[config.mk]
export PLATFORM = ihp-sg13g2
export DESIGN_NAME = maple_rx_buffer
export DESIGN_NICKNAME = d
export VERILOG_FILES = /design/src/rtl/maple_rx_buffer.sv
export SDC_FILE = /design/constraint.sdc
export NUM_CORES = 2
export LEC_CHECK = 0
export BUFFER_PORTS_ARGS = -buffer_cell sg13g2_buf_2
export CORE_MARGIN = 30
export CORE_UTILIZATION = 55
export CTS_BUF_LIST = sg13g2_buf_8
export CTS_CLUSTER_SIZE = 4
export DETAILED_ROUTE_END_ITERATION = 10
export GPL_TIMING_DRIVEN = 0
export HOLD_SLACK_MARGIN = 0.1
export PLACE_DENSITY = 0.75
export REMOVE_ABC_BUFFERS = 1
export SYNTH_ARGS = -nofsm -noshare
export SYNTH_HDL_FRONTEND = slang
export SYNTH_SLANG_ARGS = --single-unit
export TNS_END_PERCENT = 50
[constraint.sdc]
create_clock -name clk -period 1.7 [get_ports clk]
set_input_delay 0.255 -clock clk [delete_from_list [all_inputs] [get_ports clk]]
set_output_delay 0.255 -clock clk [all_outputs]
set_load 0.05 [all_outputs]
[src/rtl/maple_rx_buffer.sv]
// maple_rx_buffer: receive-side frame FIFO for the Maple deserialiser with
// frame length, XOR checksum and overflow tracking on an FWFT read port.
module maple_rx_buffer #(
  parameter int ADDR_W = 8,
  parameter int LEN_W  = 10
) (
  input  logic              clk,
  input  logic              rst_n,
  input  logic              clear,
  input  logic [7:0]        in_data,
  input  logic              in_produce,
  input  logic              in_start,
  input  logic              in_end,
  input  logic              rd_en,
  output logic [7:0]        rd_data,
  output logic              empty,
  output logic              full,
  output logic [ADDR_W:0]   level,
  output logic              pkt_busy,
  output logic              pkt_done,
  output logic [LEN_W-1:0]  pkt_len,
  output logic              checksum_ok,
  output logic              overflow
);
  localparam logic [1:0] IDLE = 2'd0;
  localparam logic [1:0] RECV = 2'd1;
  localparam logic [1:0] DONE = 2'd2;
  localparam logic [ADDR_W:0] DEPTH = {1'b1, {ADDR_W{1'b0}}};

  logic [1:0]        state_q, state_d;
  logic              start_prev_q, start_prev_d, end_prev_q, end_prev_d;
  logic [ADDR_W-1:0] wr_ptr_q, wr_ptr_d, rd_ptr_q, rd_ptr_d;
  logic [ADDR_W:0]   level_q, level_d;
  logic              empty_q, empty_d, full_q, full_d;
  logic [LEN_W-1:0]  cnt_q, cnt_d, cnt_nx, len_q, len_d;
  logic [7:0]        xor_q, xor_d, xor_nx;
  logic              done_q, done_d, ck_q, ck_d, ovf_q, ovf_d;
  logic [7:0]        mem_q [2**ADDR_W];
  logic              start_edge, end_edge, recv, byte_in, do_wr, do_rd, mem_we;

  assign start_edge = in_start & ~start_prev_q;
  assign end_edge   = in_end & ~end_prev_q;
  assign recv       = state_q == RECV;
  assign byte_in    = in_produce & recv & ~start_edge;
  // A full FIFO still accepts a byte when the head is popped in the same cycle.
  assign do_wr      = byte_in & (~full_q | rd_en);
  assign do_rd      = rd_en & ~empty_q;
  assign mem_we     = do_wr & ~clear;
  assign cnt_nx     = byte_in ? (cnt_q == '1 ? cnt_q : cnt_q + 1'b1) : cnt_q;
  assign xor_nx     = byte_in ? xor_q ^ in_data : xor_q;

  always_comb begin
    state_d      = state_q;
    start_prev_d = in_start;
    end_prev_d   = in_end;
    wr_ptr_d     = wr_ptr_q + ADDR_W'(do_wr);
    rd_ptr_d     = rd_ptr_q + ADDR_W'(do_rd);
    level_d      = level_q + (ADDR_W+1)'(do_wr) - (ADDR_W+1)'(do_rd);
    cnt_d        = cnt_nx;
    xor_d        = xor_nx;
    len_d        = len_q;
    done_d       = done_q;
    ck_d         = ck_q;
    ovf_d        = ovf_q | (byte_in & ~do_wr);
    if (clear) begin
      state_d      = IDLE;
      start_prev_d = 1'b0;
      end_prev_d   = 1'b0;
      wr_ptr_d     = '0;
      rd_ptr_d     = '0;
      level_d      = '0;
      cnt_d        = '0;
      xor_d        = '0;
      len_d        = '0;
      done_d       = 1'b0;
      ck_d         = 1'b0;
      ovf_d        = 1'b0;
    end else if (start_edge) begin
      state_d  = RECV;
      wr_ptr_d = '0;
      rd_ptr_d = '0;
      level_d  = '0;
      cnt_d    = '0;
      xor_d    = '0;
      done_d   = 1'b0;
      ck_d     = 1'b0;
      ovf_d    = 1'b0;
    end else if (recv && end_edge) begin
      state_d = DONE;
      len_d   = cnt_nx;
      ck_d    = (xor_nx == 8'd0) && (cnt_nx != '0);
      done_d  = 1'b1;
    end
    empty_d = level_d == '0;
    full_d  = level_d == DEPTH;
  end

  always_ff @(posedge clk or negedge rst_n) begin
    if (!rst_n) begin
      state_q      <= IDLE;
      start_prev_q <= 1'b0;
      end_prev_q   <= 1'b0;
      wr_ptr_q     <= '0;
      rd_ptr_q     <= '0;
      level_q      <= '0;
      empty_q      <= 1'b1;
      full_q       <= 1'b0;
      cnt_q        <= '0;
      xor_q        <= '0;
      len_q        <= '0;
      done_q       <= 1'b0;
      ck_q         <= 1'b0;
      ovf_q        <= 1'b0;
    end else begin
      state_q      <= state_d;
      start_prev_q <= start_prev_d;
      end_prev_q   <= end_prev_d;
      wr_ptr_q     <= wr_ptr_d;
      rd_ptr_q     <= rd_ptr_d;
      level_q      <= level_d;
      empty_q      <= empty_d;
      full_q       <= full_d;
      cnt_q        <= cnt_d;
      xor_q        <= xor_d;
      len_q        <= len_d;
      done_q       <= done_d;
      ck_q         <= ck_d;
      ovf_q        <= ovf_d;
    end
  end

  always_ff @(posedge clk) begin
    if (mem_we) mem_q[wr_ptr_q] <= in_data;
  end

  assign rd_data     = mem_q[rd_ptr_q];
  assign empty       = empty_q;
  assign full        = full_q;
  assign level       = level_q;
  assign pkt_busy    = recv;
  assign pkt_done    = done_q;
  assign pkt_len     = len_q;
  assign checksum_ok = ck_q;
  assign overflow    = ovf_q;
endmodule

[ihp-sg13g2_excerpts/config.mk]
# Some lines of ihp-sg13g2/config.mk
# The design's config.mk overrides what is set with ?=.
export DONT_USE_CELLS += \
sg13g2_lgcp_1 \
sg13g2_sighold \
sg13g2_slgcp_1 \
sg13g2_dfrbp_2
export IO_PLACER_V ?= Metal2
export IO_PLACER_H ?= Metal3
export CORE_MARGIN ?= 17.5
export PLACE_DENSITY ?= 0.65
export MIN_ROUTING_LAYER    ?= Metal2
export MAX_ROUTING_LAYER    ?= Metal5
[ihp-sg13g2_excerpts/tech.lef]
# Some lines of ihp-sg13g2/lef/sg13g2_tech.lef
LAYER Metal2
  TYPE ROUTING ;
  DIRECTION VERTICAL ;
  PITCH 0.48 ;
  WIDTH 0.20 ;
END Metal2
LAYER Metal3
  TYPE ROUTING ;
  DIRECTION HORIZONTAL ;
  PITCH 0.42 ;
  WIDTH 0.20 ;
END Metal3
LAYER Metal4
  TYPE ROUTING ;
  DIRECTION VERTICAL ;
  PITCH 0.48 ;
  WIDTH 0.20 ;
END Metal4
LAYER Metal5
  TYPE ROUTING ;
  DIRECTION HORIZONTAL ;
  PITCH 0.42 ;
  WIDTH 0.20 ;
END Metal5
# Some lines of ihp-sg13g2/lef/sg13g2_stdcell.lef
SITE CoreSite
  CLASS CORE ;
  SIZE 0.48 BY 3.78 ;
END CoreSite
[ihp-sg13g2_excerpts/setRC.tcl]
# Some lines of ihp-sg13g2/setRC.tcl
# Resistance in kohm and capacitance in pF, per um of wire. Final timing uses extracted values instead.
set_layer_rc -layer Metal2 -resistance 2.53519E-03 -capacitance 1.69121E-04
set_layer_rc -layer Metal3 -resistance 1.54329E-03 -capacitance 1.82832E-04
set_layer_rc -layer Metal4 -resistance 6.31424E-04 -capacitance 1.66454E-04
set_layer_rc -layer Metal5 -resistance 6.84051E-04 -capacitance 8.57431E-05
set_wire_rc -signal -resistance 2.07259E-03 -capacitance 1.73072E-04
set_wire_rc -clock -resistance 2.48603E-03 -capacitance 1.44812E-04
[ihp-sg13g2_excerpts/cells.lib]
/* Parts of the Liberty data used for synthesis and timing (excerpt, values as in the source).
   Cells: for some kinds of gate, the type with the most instances after synthesis. Some cells of
   the worst setup path after synthesis are included. Some of that path's arcs have their delay
   table, with only the index points near the path's slews and loads. Where several tables fit an
   arc's edges, the slowest sets its delay; tables that set no delay on this path are left out.
   Other cells, attributes and tables are omitted. */
/* ihp-sg13g2/lib/sg13g2_stdcell_typ_1p20V_25C.lib */
library (sg13g2_stdcell_typ_1p20V_25C) {
  delay_model : table_lookup;
  capacitive_load_unit (1,pf);
  leakage_power_unit : "1pW";
  time_unit : "1ns";
  voltage_unit : "1V";
  input_threshold_pct_fall : 50;
  input_threshold_pct_rise : 50;
  nom_temperature : 25;
  nom_voltage : 1.2;
  output_threshold_pct_fall : 50;
  output_threshold_pct_rise : 50;
  slew_lower_threshold_pct_fall : 20;
  slew_lower_threshold_pct_rise : 20;
  slew_upper_threshold_pct_fall : 80;
  slew_upper_threshold_pct_rise : 80;
  operating_conditions (sg13g2_stdcell_typ_1p20V_25C) {
    process : 1;
    temperature : 25;
    voltage : 1.2;
  }
  lu_table_template (TIMING_DELAY_7x7ds1) {
    variable_1 : input_net_transition;
    variable_2 : total_output_net_capacitance;
  }
  cell (sg13g2_a221oi_1) {
    area : 14.5152;
    pin (Y) {
      direction : "output";
      function : "!((A1*A2)+(B1*B2)+C1)";
      max_capacitance : 0.3;
      timing () {
        related_pin : "A2";
        timing_sense : negative_unate;
        timing_type : combinational;
        when : "(A1 * B1 * !B2 * !C1)";
        cell_rise (TIMING_DELAY_7x7ds1) {
          index_1 ("0.0186, 0.0966");
          index_2 ("0.001, 0.0234, 0.039");
          values ( \
            "0.118621, 0.318279, 0.455509", \
            "0.148888, 0.349803, 0.48724" \
          );
        }
      }
    }
    pin (A1) {
      direction : "input";
      capacitance : 0.00296655;
      rise_capacitance : 0.00294125;
      fall_capacitance : 0.00299185;
    }
    pin (A2) {
      direction : "input";
      capacitance : 0.00300247;
      rise_capacitance : 0.00305076;
      fall_capacitance : 0.00295419;
    }
    pin (B1) {
      direction : "input";
      capacitance : 0.00292453;
      rise_capacitance : 0.00291621;
      fall_capacitance : 0.00293285;
    }
    pin (B2) {
      direction : "input";
      capacitance : 0.00302059;
      rise_capacitance : 0.00308525;
      fall_capacitance : 0.00295594;
    }
    pin (C1) {
      direction : "input";
      capacitance : 0.0028559;
      rise_capacitance : 0.00293337;
      fall_capacitance : 0.00277843;
    }
  }
  cell (sg13g2_buf_1) {
    area : 7.2576;
    cell_leakage_power : 110.317;
    pin (X) {
      direction : "output";
      function : "A";
      max_capacitance : 0.3;
    }
    pin (A) {
      direction : "input";
      capacitance : 0.00226339;
      rise_capacitance : 0.00229273;
      fall_capacitance : 0.00223405;
    }
  }
  cell (sg13g2_buf_8) {
    area : 23.5872;
    pin (X) {
      direction : "output";
      function : "A";
      max_capacitance : 2.4;
      timing () {
        related_pin : "A";
        timing_sense : positive_unate;
        timing_type : combinational;
        cell_rise (TIMING_DELAY_7x7ds1) {
          index_1 ("0.0186, 0.0966, 0.174");
          index_2 ("0.001, 0.1872");
          values ( \
            "0.0558704, 0.128711", \
            "0.0936785, 0.167695", \
            "0.118276, 0.194256" \
          );
        }
      }
    }
    pin (A) {
      direction : "input";
      capacitance : 0.00856578;
      rise_capacitance : 0.00870885;
      fall_capacitance : 0.00842272;
    }
  }
  cell (sg13g2_dfrbpq_1) {
    area : 48.9888;
    cell_leakage_power : 510.516;
    pin (Q) {
      direction : "output";
      function : "IQ";
      max_capacitance : 0.3;
      timing () {
        related_pin : "CLK";
        timing_sense : non_unate;
        timing_type : rising_edge;
        cell_rise (TIMING_DELAY_7x7ds1) {
          index_1 ("0.0186, 0.0966");
          index_2 ("0.001, 0.0234, 0.039");
          values ( \
            "0.156312, 0.221556, 0.264872", \
            "0.193883, 0.259702, 0.303134" \
          );
        }
      }
    }
    pin (CLK) {
      direction : "input";
      capacitance : 0.00276968;
      rise_capacitance : 0.00296935;
      fall_capacitance : 0.00253673;
    }
    pin (D) {
      direction : "input";
      capacitance : 0.00141962;
      rise_capacitance : 0.00140953;
      fall_capacitance : 0.00142972;
    }
    pin (RESET_B) {
      direction : "input";
      capacitance : 0.00508666;
      rise_capacitance : 0.00509659;
      fall_capacitance : 0.00507838;
    }
    ff (IQ,IQN) {
      clear : "RESET_B'";
      clocked_on : "CLK";
      next_state : "D";
    }
  }
  cell (sg13g2_mux2_1) {
    area : 18.144;
    cell_leakage_power : 246.339;
    pin (X) {
      direction : "output";
      function : "(!S*A0)+(S*A1)";
      max_capacitance : 0.3;
    }
    pin (A0) {
      direction : "input";
      capacitance : 0.00278055;
      rise_capacitance : 0.00282301;
      fall_capacitance : 0.00273808;
    }
    pin (A1) {
      direction : "input";
      capacitance : 0.00288461;
      rise_capacitance : 0.0029269;
      fall_capacitance : 0.00284232;
    }
    pin (S) {
      direction : "input";
      capacitance : 0.00505031;
      rise_capacitance : 0.00509659;
      fall_capacitance : 0.00500403;
    }
  }
  cell (sg13g2_mux4_1) {
    area : 38.1024;
    pin (X) {
      direction : "output";
      function : "(A0*(!S0*!S1))+(A1*(S0*!S1))+(A2*(!S0*S1))+(A3*(S0*S1))";
      max_capacitance : 0.3;
      timing () {
        related_pin : "S0";
        timing_sense : negative_unate;
        timing_type : combinational;
        when : "(A2 * !A3 * S1)";
        cell_fall (TIMING_DELAY_7x7ds1) {
          index_1 ("0.0186, 0.0966, 0.174");
          index_2 ("0.001, 0.0234, 0.039");
          values ( \
            "0.194835, 0.275779, 0.316005", \
            "0.234428, 0.315231, 0.355565", \
            "0.259685, 0.3404, 0.380296" \
          );
        }
      }
    }
    pin (A0) {
      direction : "input";
      capacitance : 0.0027824;
      rise_capacitance : 0.00282588;
      fall_capacitance : 0.00273892;
    }
    pin (A1) {
      direction : "input";
      capacitance : 0.00275974;
      rise_capacitance : 0.00280055;
      fall_capacitance : 0.00271894;
    }
    pin (A2) {
      direction : "input";
      capacitance : 0.00278105;
      rise_capacitance : 0.0028228;
      fall_capacitance : 0.0027393;
    }
    pin (A3) {
      direction : "input";
      capacitance : 0.00284281;
      rise_capacitance : 0.00288339;
      fall_capacitance : 0.00280222;
    }
    pin (S0) {
      direction : "input";
      capacitance : 0.00824878;
      rise_capacitance : 0.00983066;
      fall_capacitance : 0.0066669;
    }
    pin (S1) {
      direction : "input";
      capacitance : 0.00501805;
      rise_capacitance : 0.0050733;
      fall_capacitance : 0.0049628;
    }
  }
  cell (sg13g2_nand2_1) {
    area : 7.2576;
    cell_leakage_power : 81.2456;
    pin (Y) {
      direction : "output";
      function : "!(A*B)";
      max_capacitance : 0.3;
    }
    pin (A) {
      direction : "input";
      capacitance : 0.00288593;
      rise_capacitance : 0.00292764;
      fall_capacitance : 0.00284422;
    }
    pin (B) {
      direction : "input";
      capacitance : 0.00297812;
      rise_capacitance : 0.00309603;
      fall_capacitance : 0.0028602;
    }
  }
  cell (sg13g2_nand4_1) {
    area : 10.8864;
    pin (Y) {
      direction : "output";
      function : "!(A*B*C*D)";
      max_capacitance : 0.3;
      timing () {
        related_pin : "B";
        timing_sense : negative_unate;
        timing_type : combinational;
        cell_fall (TIMING_DELAY_7x7ds1) {
          index_1 ("0.0966, 0.174");
          index_2 ("0.039, 0.0648, 0.108");
          values ( \
            "0.404159, 0.607289, 0.945852", \
            "0.435433, 0.638403, 0.97753" \
          );
        }
      }
    }
    pin (A) {
      direction : "input";
      capacitance : 0.00287103;
      rise_capacitance : 0.00290247;
      fall_capacitance : 0.00283958;
    }
    pin (B) {
      direction : "input";
      capacitance : 0.00301034;
      rise_capacitance : 0.00310698;
      fall_capacitance : 0.00291369;
    }
    pin (C) {
      direction : "input";
      capacitance : 0.00302907;
      rise_capacitance : 0.00313842;
      fall_capacitance : 0.00291972;
    }
    pin (D) {
      direction : "input";
      capacitance : 0.00299934;
      rise_capacitance : 0.00312127;
      fall_capacitance : 0.00287742;
    }
  }
  cell (sg13g2_nor2_1) {
    area : 7.2576;
    cell_leakage_power : 82.9235;
    pin (Y) {
      direction : "output";
      function : "!(A+B)";
      max_capacitance : 0.3;
    }
    pin (A) {
      direction : "input";
      capacitance : 0.00304068;
      rise_capacitance : 0.00301218;
      fall_capacitance : 0.00306918;
    }
    pin (B) {
      direction : "input";
      capacitance : 0.00291906;
      rise_capacitance : 0.00299277;
      fall_capacitance : 0.00284534;
    }
  }
}
---- Use of the excerpt's cells after synthesis ----
instances and area
  cell              number  total area (sq um)
  mux2_1            2,146   38,937.0
  dfrbpq_1          2,109   103,317.4
  mux4_1            464     17,679.5
  nand2_1           333     2,416.8
  buf_1             301     2,184.5
  nor2_1            214     1,553.1
  buf_8             67      1,580.3
  a221oi_1          49      711.2
  nand4_1           32      348.4
  other types (30)  1,326   14,008.6
  all cells         7,041   182,736.9

---- Worst setup path after synthesis, arc by arc ----
OpenSTA, ideal clock, no wires.
start of the path
  path type ............................... register to output
  clock arrival at the launching flip-flop .. 0.0000 ns
arcs
  cell      pins    edge in and out  input transition (ns)  fanout  load capacitance (pF)  arc delay (ns)
  dfrbpq_1  CLK->Q  rise->rise       0.0000                 1       0.0087                 0.1698
  buf_8     A->X    rise->rise       0.0467                 2       0.0174                 0.0760
  buf_8     A->X    rise->rise       0.0236                 7       0.0610                 0.0818
  buf_8     A->X    rise->rise       0.0436                 8       0.0586                 0.0906
  buf_8     A->X    rise->rise       0.0431                 10      0.0753                 0.0970
  buf_4     A->X    rise->rise       0.0511                 10      0.0713                 0.1460
  mux4_1    S0->X   rise->fall       0.0864                 1       0.0030                 0.2363
  a221oi_1  A2->Y   fall->rise       0.0385                 1       0.0031                 0.1449
  a22oi_1   B2->Y   rise->fall       0.1111                 1       0.0030                 0.0727
  a221oi_1  A1->Y   fall->rise       0.0620                 1       0.0031                 0.1416
  nand4_1   B->Y    rise->fall       0.1096                 1       0.0500                 0.4960
at the end point
  data arrival time ....................... 1.7526 ns
  required time ........................... 1.4450 ns
  path slack .............................. -0.3076 ns

==> results <==
- The synthesized flop and latch total is 2109.
- STA classifies the critical path startpoint as a register.
- The CTS buffer count is 673.
- The number of unique standard cell types used by synthesis is 39.
- For this floorplan the total number of well-tap instances is 0.
- The number of detailed-routing iterations run before antenna repair is 4.
- The total routing usage reported by global routing is 14.0%.
- The count of filler cells inserted in the layout is 13500.
- The number of standard-cell rows in the floorplan is 152.
- The run finished, with violations left.
- In this run the static leakage power is 8580 nW.
- Among all flip-flop cells after synthesis, the most frequent one is dfrbpq_1.
- The count of warnings emitted by yosys is 1.
- The multi-input combinational cells in the finished layout cover a total of 0.0708 mm².
- The cell type with the largest total area after synthesis is dfrbpq_1.
- The slowest stage cell on the critical path is nand4_1.
- The area of all sequential standard cells is 0.103 mm².
- The region available for standard cell placement spans 0.331 mm².
- The critical path in this run is classified as reg2out.
- The area added between synthesis and finish is 22.2%.
- The cell area after synthesis is 0.183 mm².
- Setup repair after global routing could not meet its margin everywhere.
- The worst hold path belongs to the class in2reg.
- The finished cells cover 0.223 mm².
- The number of max-fanout violations in the final report was 1.
- By instance count, the leading cell after synthesis is mux2_1.
- The count of final max-slew check failures is 0.
- The setup violation total in the final timing report is 1718.
- In this run the tool buffered the top-level ports with 47 buffer cells.
- The final number of hold-violating endpoints was 0.
- The maximum net fanout on the critical path is 8.
- The sequential cell area fraction in the yosys report is 56.5%.
- The shortest clock period the worst path allows after layout is 3.57 ns.
- The arrival time of the worst setup path is 3.32 ns.
- In this run the deepest clock path goes through 4 buffers.
- The signal on the critical path passes through buf_8 > buf_8 > buf_8 > buf_4 > nand2b_1 > o21ai_1 > a221oi_1 > a221oi_1 > a22oi_1 > a221oi_1 > nand4_1 > buf_4.
- A synthesized cell averages 26.0 µm².
- TritonCTS built the clock tree.
- On the final layout, the worst clock skew is 0.0185 ns.
- The number of clock sinks is 2109.
- The number of DRC violations after detailed routing is 0.
- The floorplan die width is 636 µm.
- The net count of the finished layout is 10100.
- The tool flagged a number of max-cap violations equal to 0.
- The insertion delay of the later-clocked pin in the worst-skew pair is 0.56 ns.
- Yosys attributes the largest share of cell area to dfrbpq_1, mux2_1, mux4_1, buf_4, nand2_1.
- The largest single stage delay on the critical path is 0.54 ns.
- The total I/O pin count is 48.
- For this block, wires on Metal2 add up to 224000 µm.
- The post-detailed-route count of antenna-violating nets is 0.
- The number of instances in the synthesized netlist is 7041.
- The uppermost layer routed is Metal5.
- The proportion of netlist area held by the largest area contributor is 56.5%.
- The global placement routability congestion is 0.464.
- Summed over all layers, the routed wires come to 458000 µm.
- The maximum vdd ir drop is 0.0108 V.
- The Metal3 wire length is 202000 µm.
- The upper clock frequency limit is 0.280 GHz.
- The slew at the pin closest to its max-slew limit is 1.01 ns.
- The number of antenna violations at the first check in global routing is 9.
- In the synthesized netlist, the cells that appear most often are mux2_1, dfrbpq_1, mux4_1, nand2_1, buf_1.
- At the worst endpoint, the required time is 1.44 ns.
- The worst relative slew slack is 59.7%.
- CTS placed an instance of buf_8 at the clock tree root.
- The checks that failed: max-fanout violations, negative setup slack.
- The floorplan die area is 0.405 mm².
- Summed over all layers, the global routing overflow is 0.
- The category of the worst setup path capture point is an output pin.
- Measured along the y axis, the die boundary spans 636 µm.
- Of the available clock period, the critical path in the final layout requires 210%.
- Power spread over the standard cell area amounts to 552 mW/mm².
- The clock-pin slew on the worst setup and hold paths is 0.02 ns.
- The smallest setup slack after layout is -1.87 ns.
- The first-iteration detailed-routing DRC count is 4975.
- The cell area after placement is 0.194 mm².
- The via count of the first global-routing pass is 68900.
- The clock tree synthesis step divided the H-tree into 7 levels.
- The completed layout was analyzed and its total power is 123 mW.
- The maximum number of pins on one net before global-route repair is 17.
- The fraction of layout instances using a drive strength above 1 is 16.1%.
- Across all layers, the routed design uses 67700 vias.
- The detailed placement HPWL is 331000 µm.
- The vias per cell is 6.63.
- The Metal4 routed wirelength is 28800 µm.
- The initial utilization of the core area, before any placement, comes to 55.2%.
- The first global-routing pass estimated 632000 µm of wire.
- Dividing the detail-routed wire length by the instance count gives 44.9 µm.
## path summary, 6_finish.rpt
check	start	end	slack, ns	depth (start not counted)
max in group asynchronous	rst_n	xor_q[4]	0.60	5
setup reg to reg	state_q[1]	mem_q[166][1]	-0.71	16
setup / recovery	rd_ptr_q[2]	rd_data[0]	-1.87	12
min in group asynchronous	rst_n	level[5]	0.48	3
hold / removal	in_data[6]	mem_q[50][6]	0.27	3
hold reg to reg	pkt_len[1]	pkt_len[1]	0.30	2
## per-stage QoR
stage	util, %	setup WS, ns	setup TNS [ns]	hold slack (ns)	cells
after floorplan	-	-15.38	-748.88	0.270	8236
after CTS	66.4	-1.88	-818.90	0.124	10100
after global routing	67.5	-2.03	-718.30	0.116	10200
after global placement	57.0	-23.63	-4407.93	0.276	8283
after detailed placement	58.7	-3.24	-2803.15	0.297	9077
final	67.5	-1.87	-542.75	0.269	10200
## cell usage in the layout, fill, tap and decap left out, types with 11 or more instances in the layout
cell type	n
nor4_1	11
mux2_1	2144
nand2b_1	137
a22oi_1	106
buf_1	592
nor3_1	28
nor3_2	14
nand3_1	81
nand2_1	213
a21o_1	21
o21ai_1	153
nor2_2	73
nor4_2	15
dfrbpq_1	2095
buf_2	149
xor2_1	16
nand4_1	32
and2_1	37
tiehi	2048
a21oi_2	11
inv_1	32
nor2b_1	19
buf_4	134
xnor2_1	21
mux4_1	464
nor2_1	144
buf_8	1025
a21oi_1	57
a221oi_1	49
nor2b_2	15
or2_1	11
nand2_2	122
dfrbpq_2	14
buf_16	48
## flip-flops by register name, indices dropped and copies added, names as in the netlist
name and cells:
state_q 2, end_prev_q 1, wr_ptr_q 8, start_prev_q 1
pkt_len 10, rd_ptr_q 8, full 1, overflow 1
cnt_q 10, level 9, empty 1, xor_q 8
checksum_ok 1, mem_q 2048
## per-layer routing
metal	vias up	track usage, %
Metal3	2653	22.7
Metal4	97	1.39
Metal1	31900	-
Metal2	33000	32.6
Metal5	-	0.165
## final cells by class
cell class	count	share of cell area (%)
Inverter	36	0.102
Multi-Input combinational cell	4043	31.7
Sequential cell	2109	46.3
Timing Repair Buffer	1170	6.96
Clock inverter	2	0.00569
Tie cell	2048	6.66
Antenna cell	7	0.0171
Clock buffer	785	8.29
## critical path, delay by kind of cell (launching register included)
family / cells / cell delay, ns
buffers and inverters: 5 / 0.71
AND/OR/NAND/NOR: 2 / 0.61
AO/OA/AOI/OAI: 5 / 1.18
flip-flops: 1 / 0.25
## power breakdown
group	switching, mW	total (mW)	internal (mW)
logic	3.11	4.86	1.75
clock network	17.2	50.9	33.7
registers	0.0558	67.5	67.4
total	20.3	123	103
## repair_timing
action	CTS	global route
resized for setup	817	233
setup endpoints to repair	2077	2072
hold endpoints to repair	15	0
gates cloned	0	0
setup buffers	203	141
pin swaps	121	98
hold buffers	7	0
## cell families (layout without fill, tap and decap cells)
kind of cell / after synthesis / count (layout) / synth area share [%]
simple gates: 996 / 996 / 4.60
compound gates: 400 / 400 / 2.28
flops: 2109 / 2109 / 56.5
buf+inv: 888 / 1993 / 5.30
mux: 2610 / 2610 / 31.0
other cells: 1 / 2055 / 0.00397
xor+xnor: 37 / 37 / 0.294
Note: power is estimated with default switching activity, not from simulation.
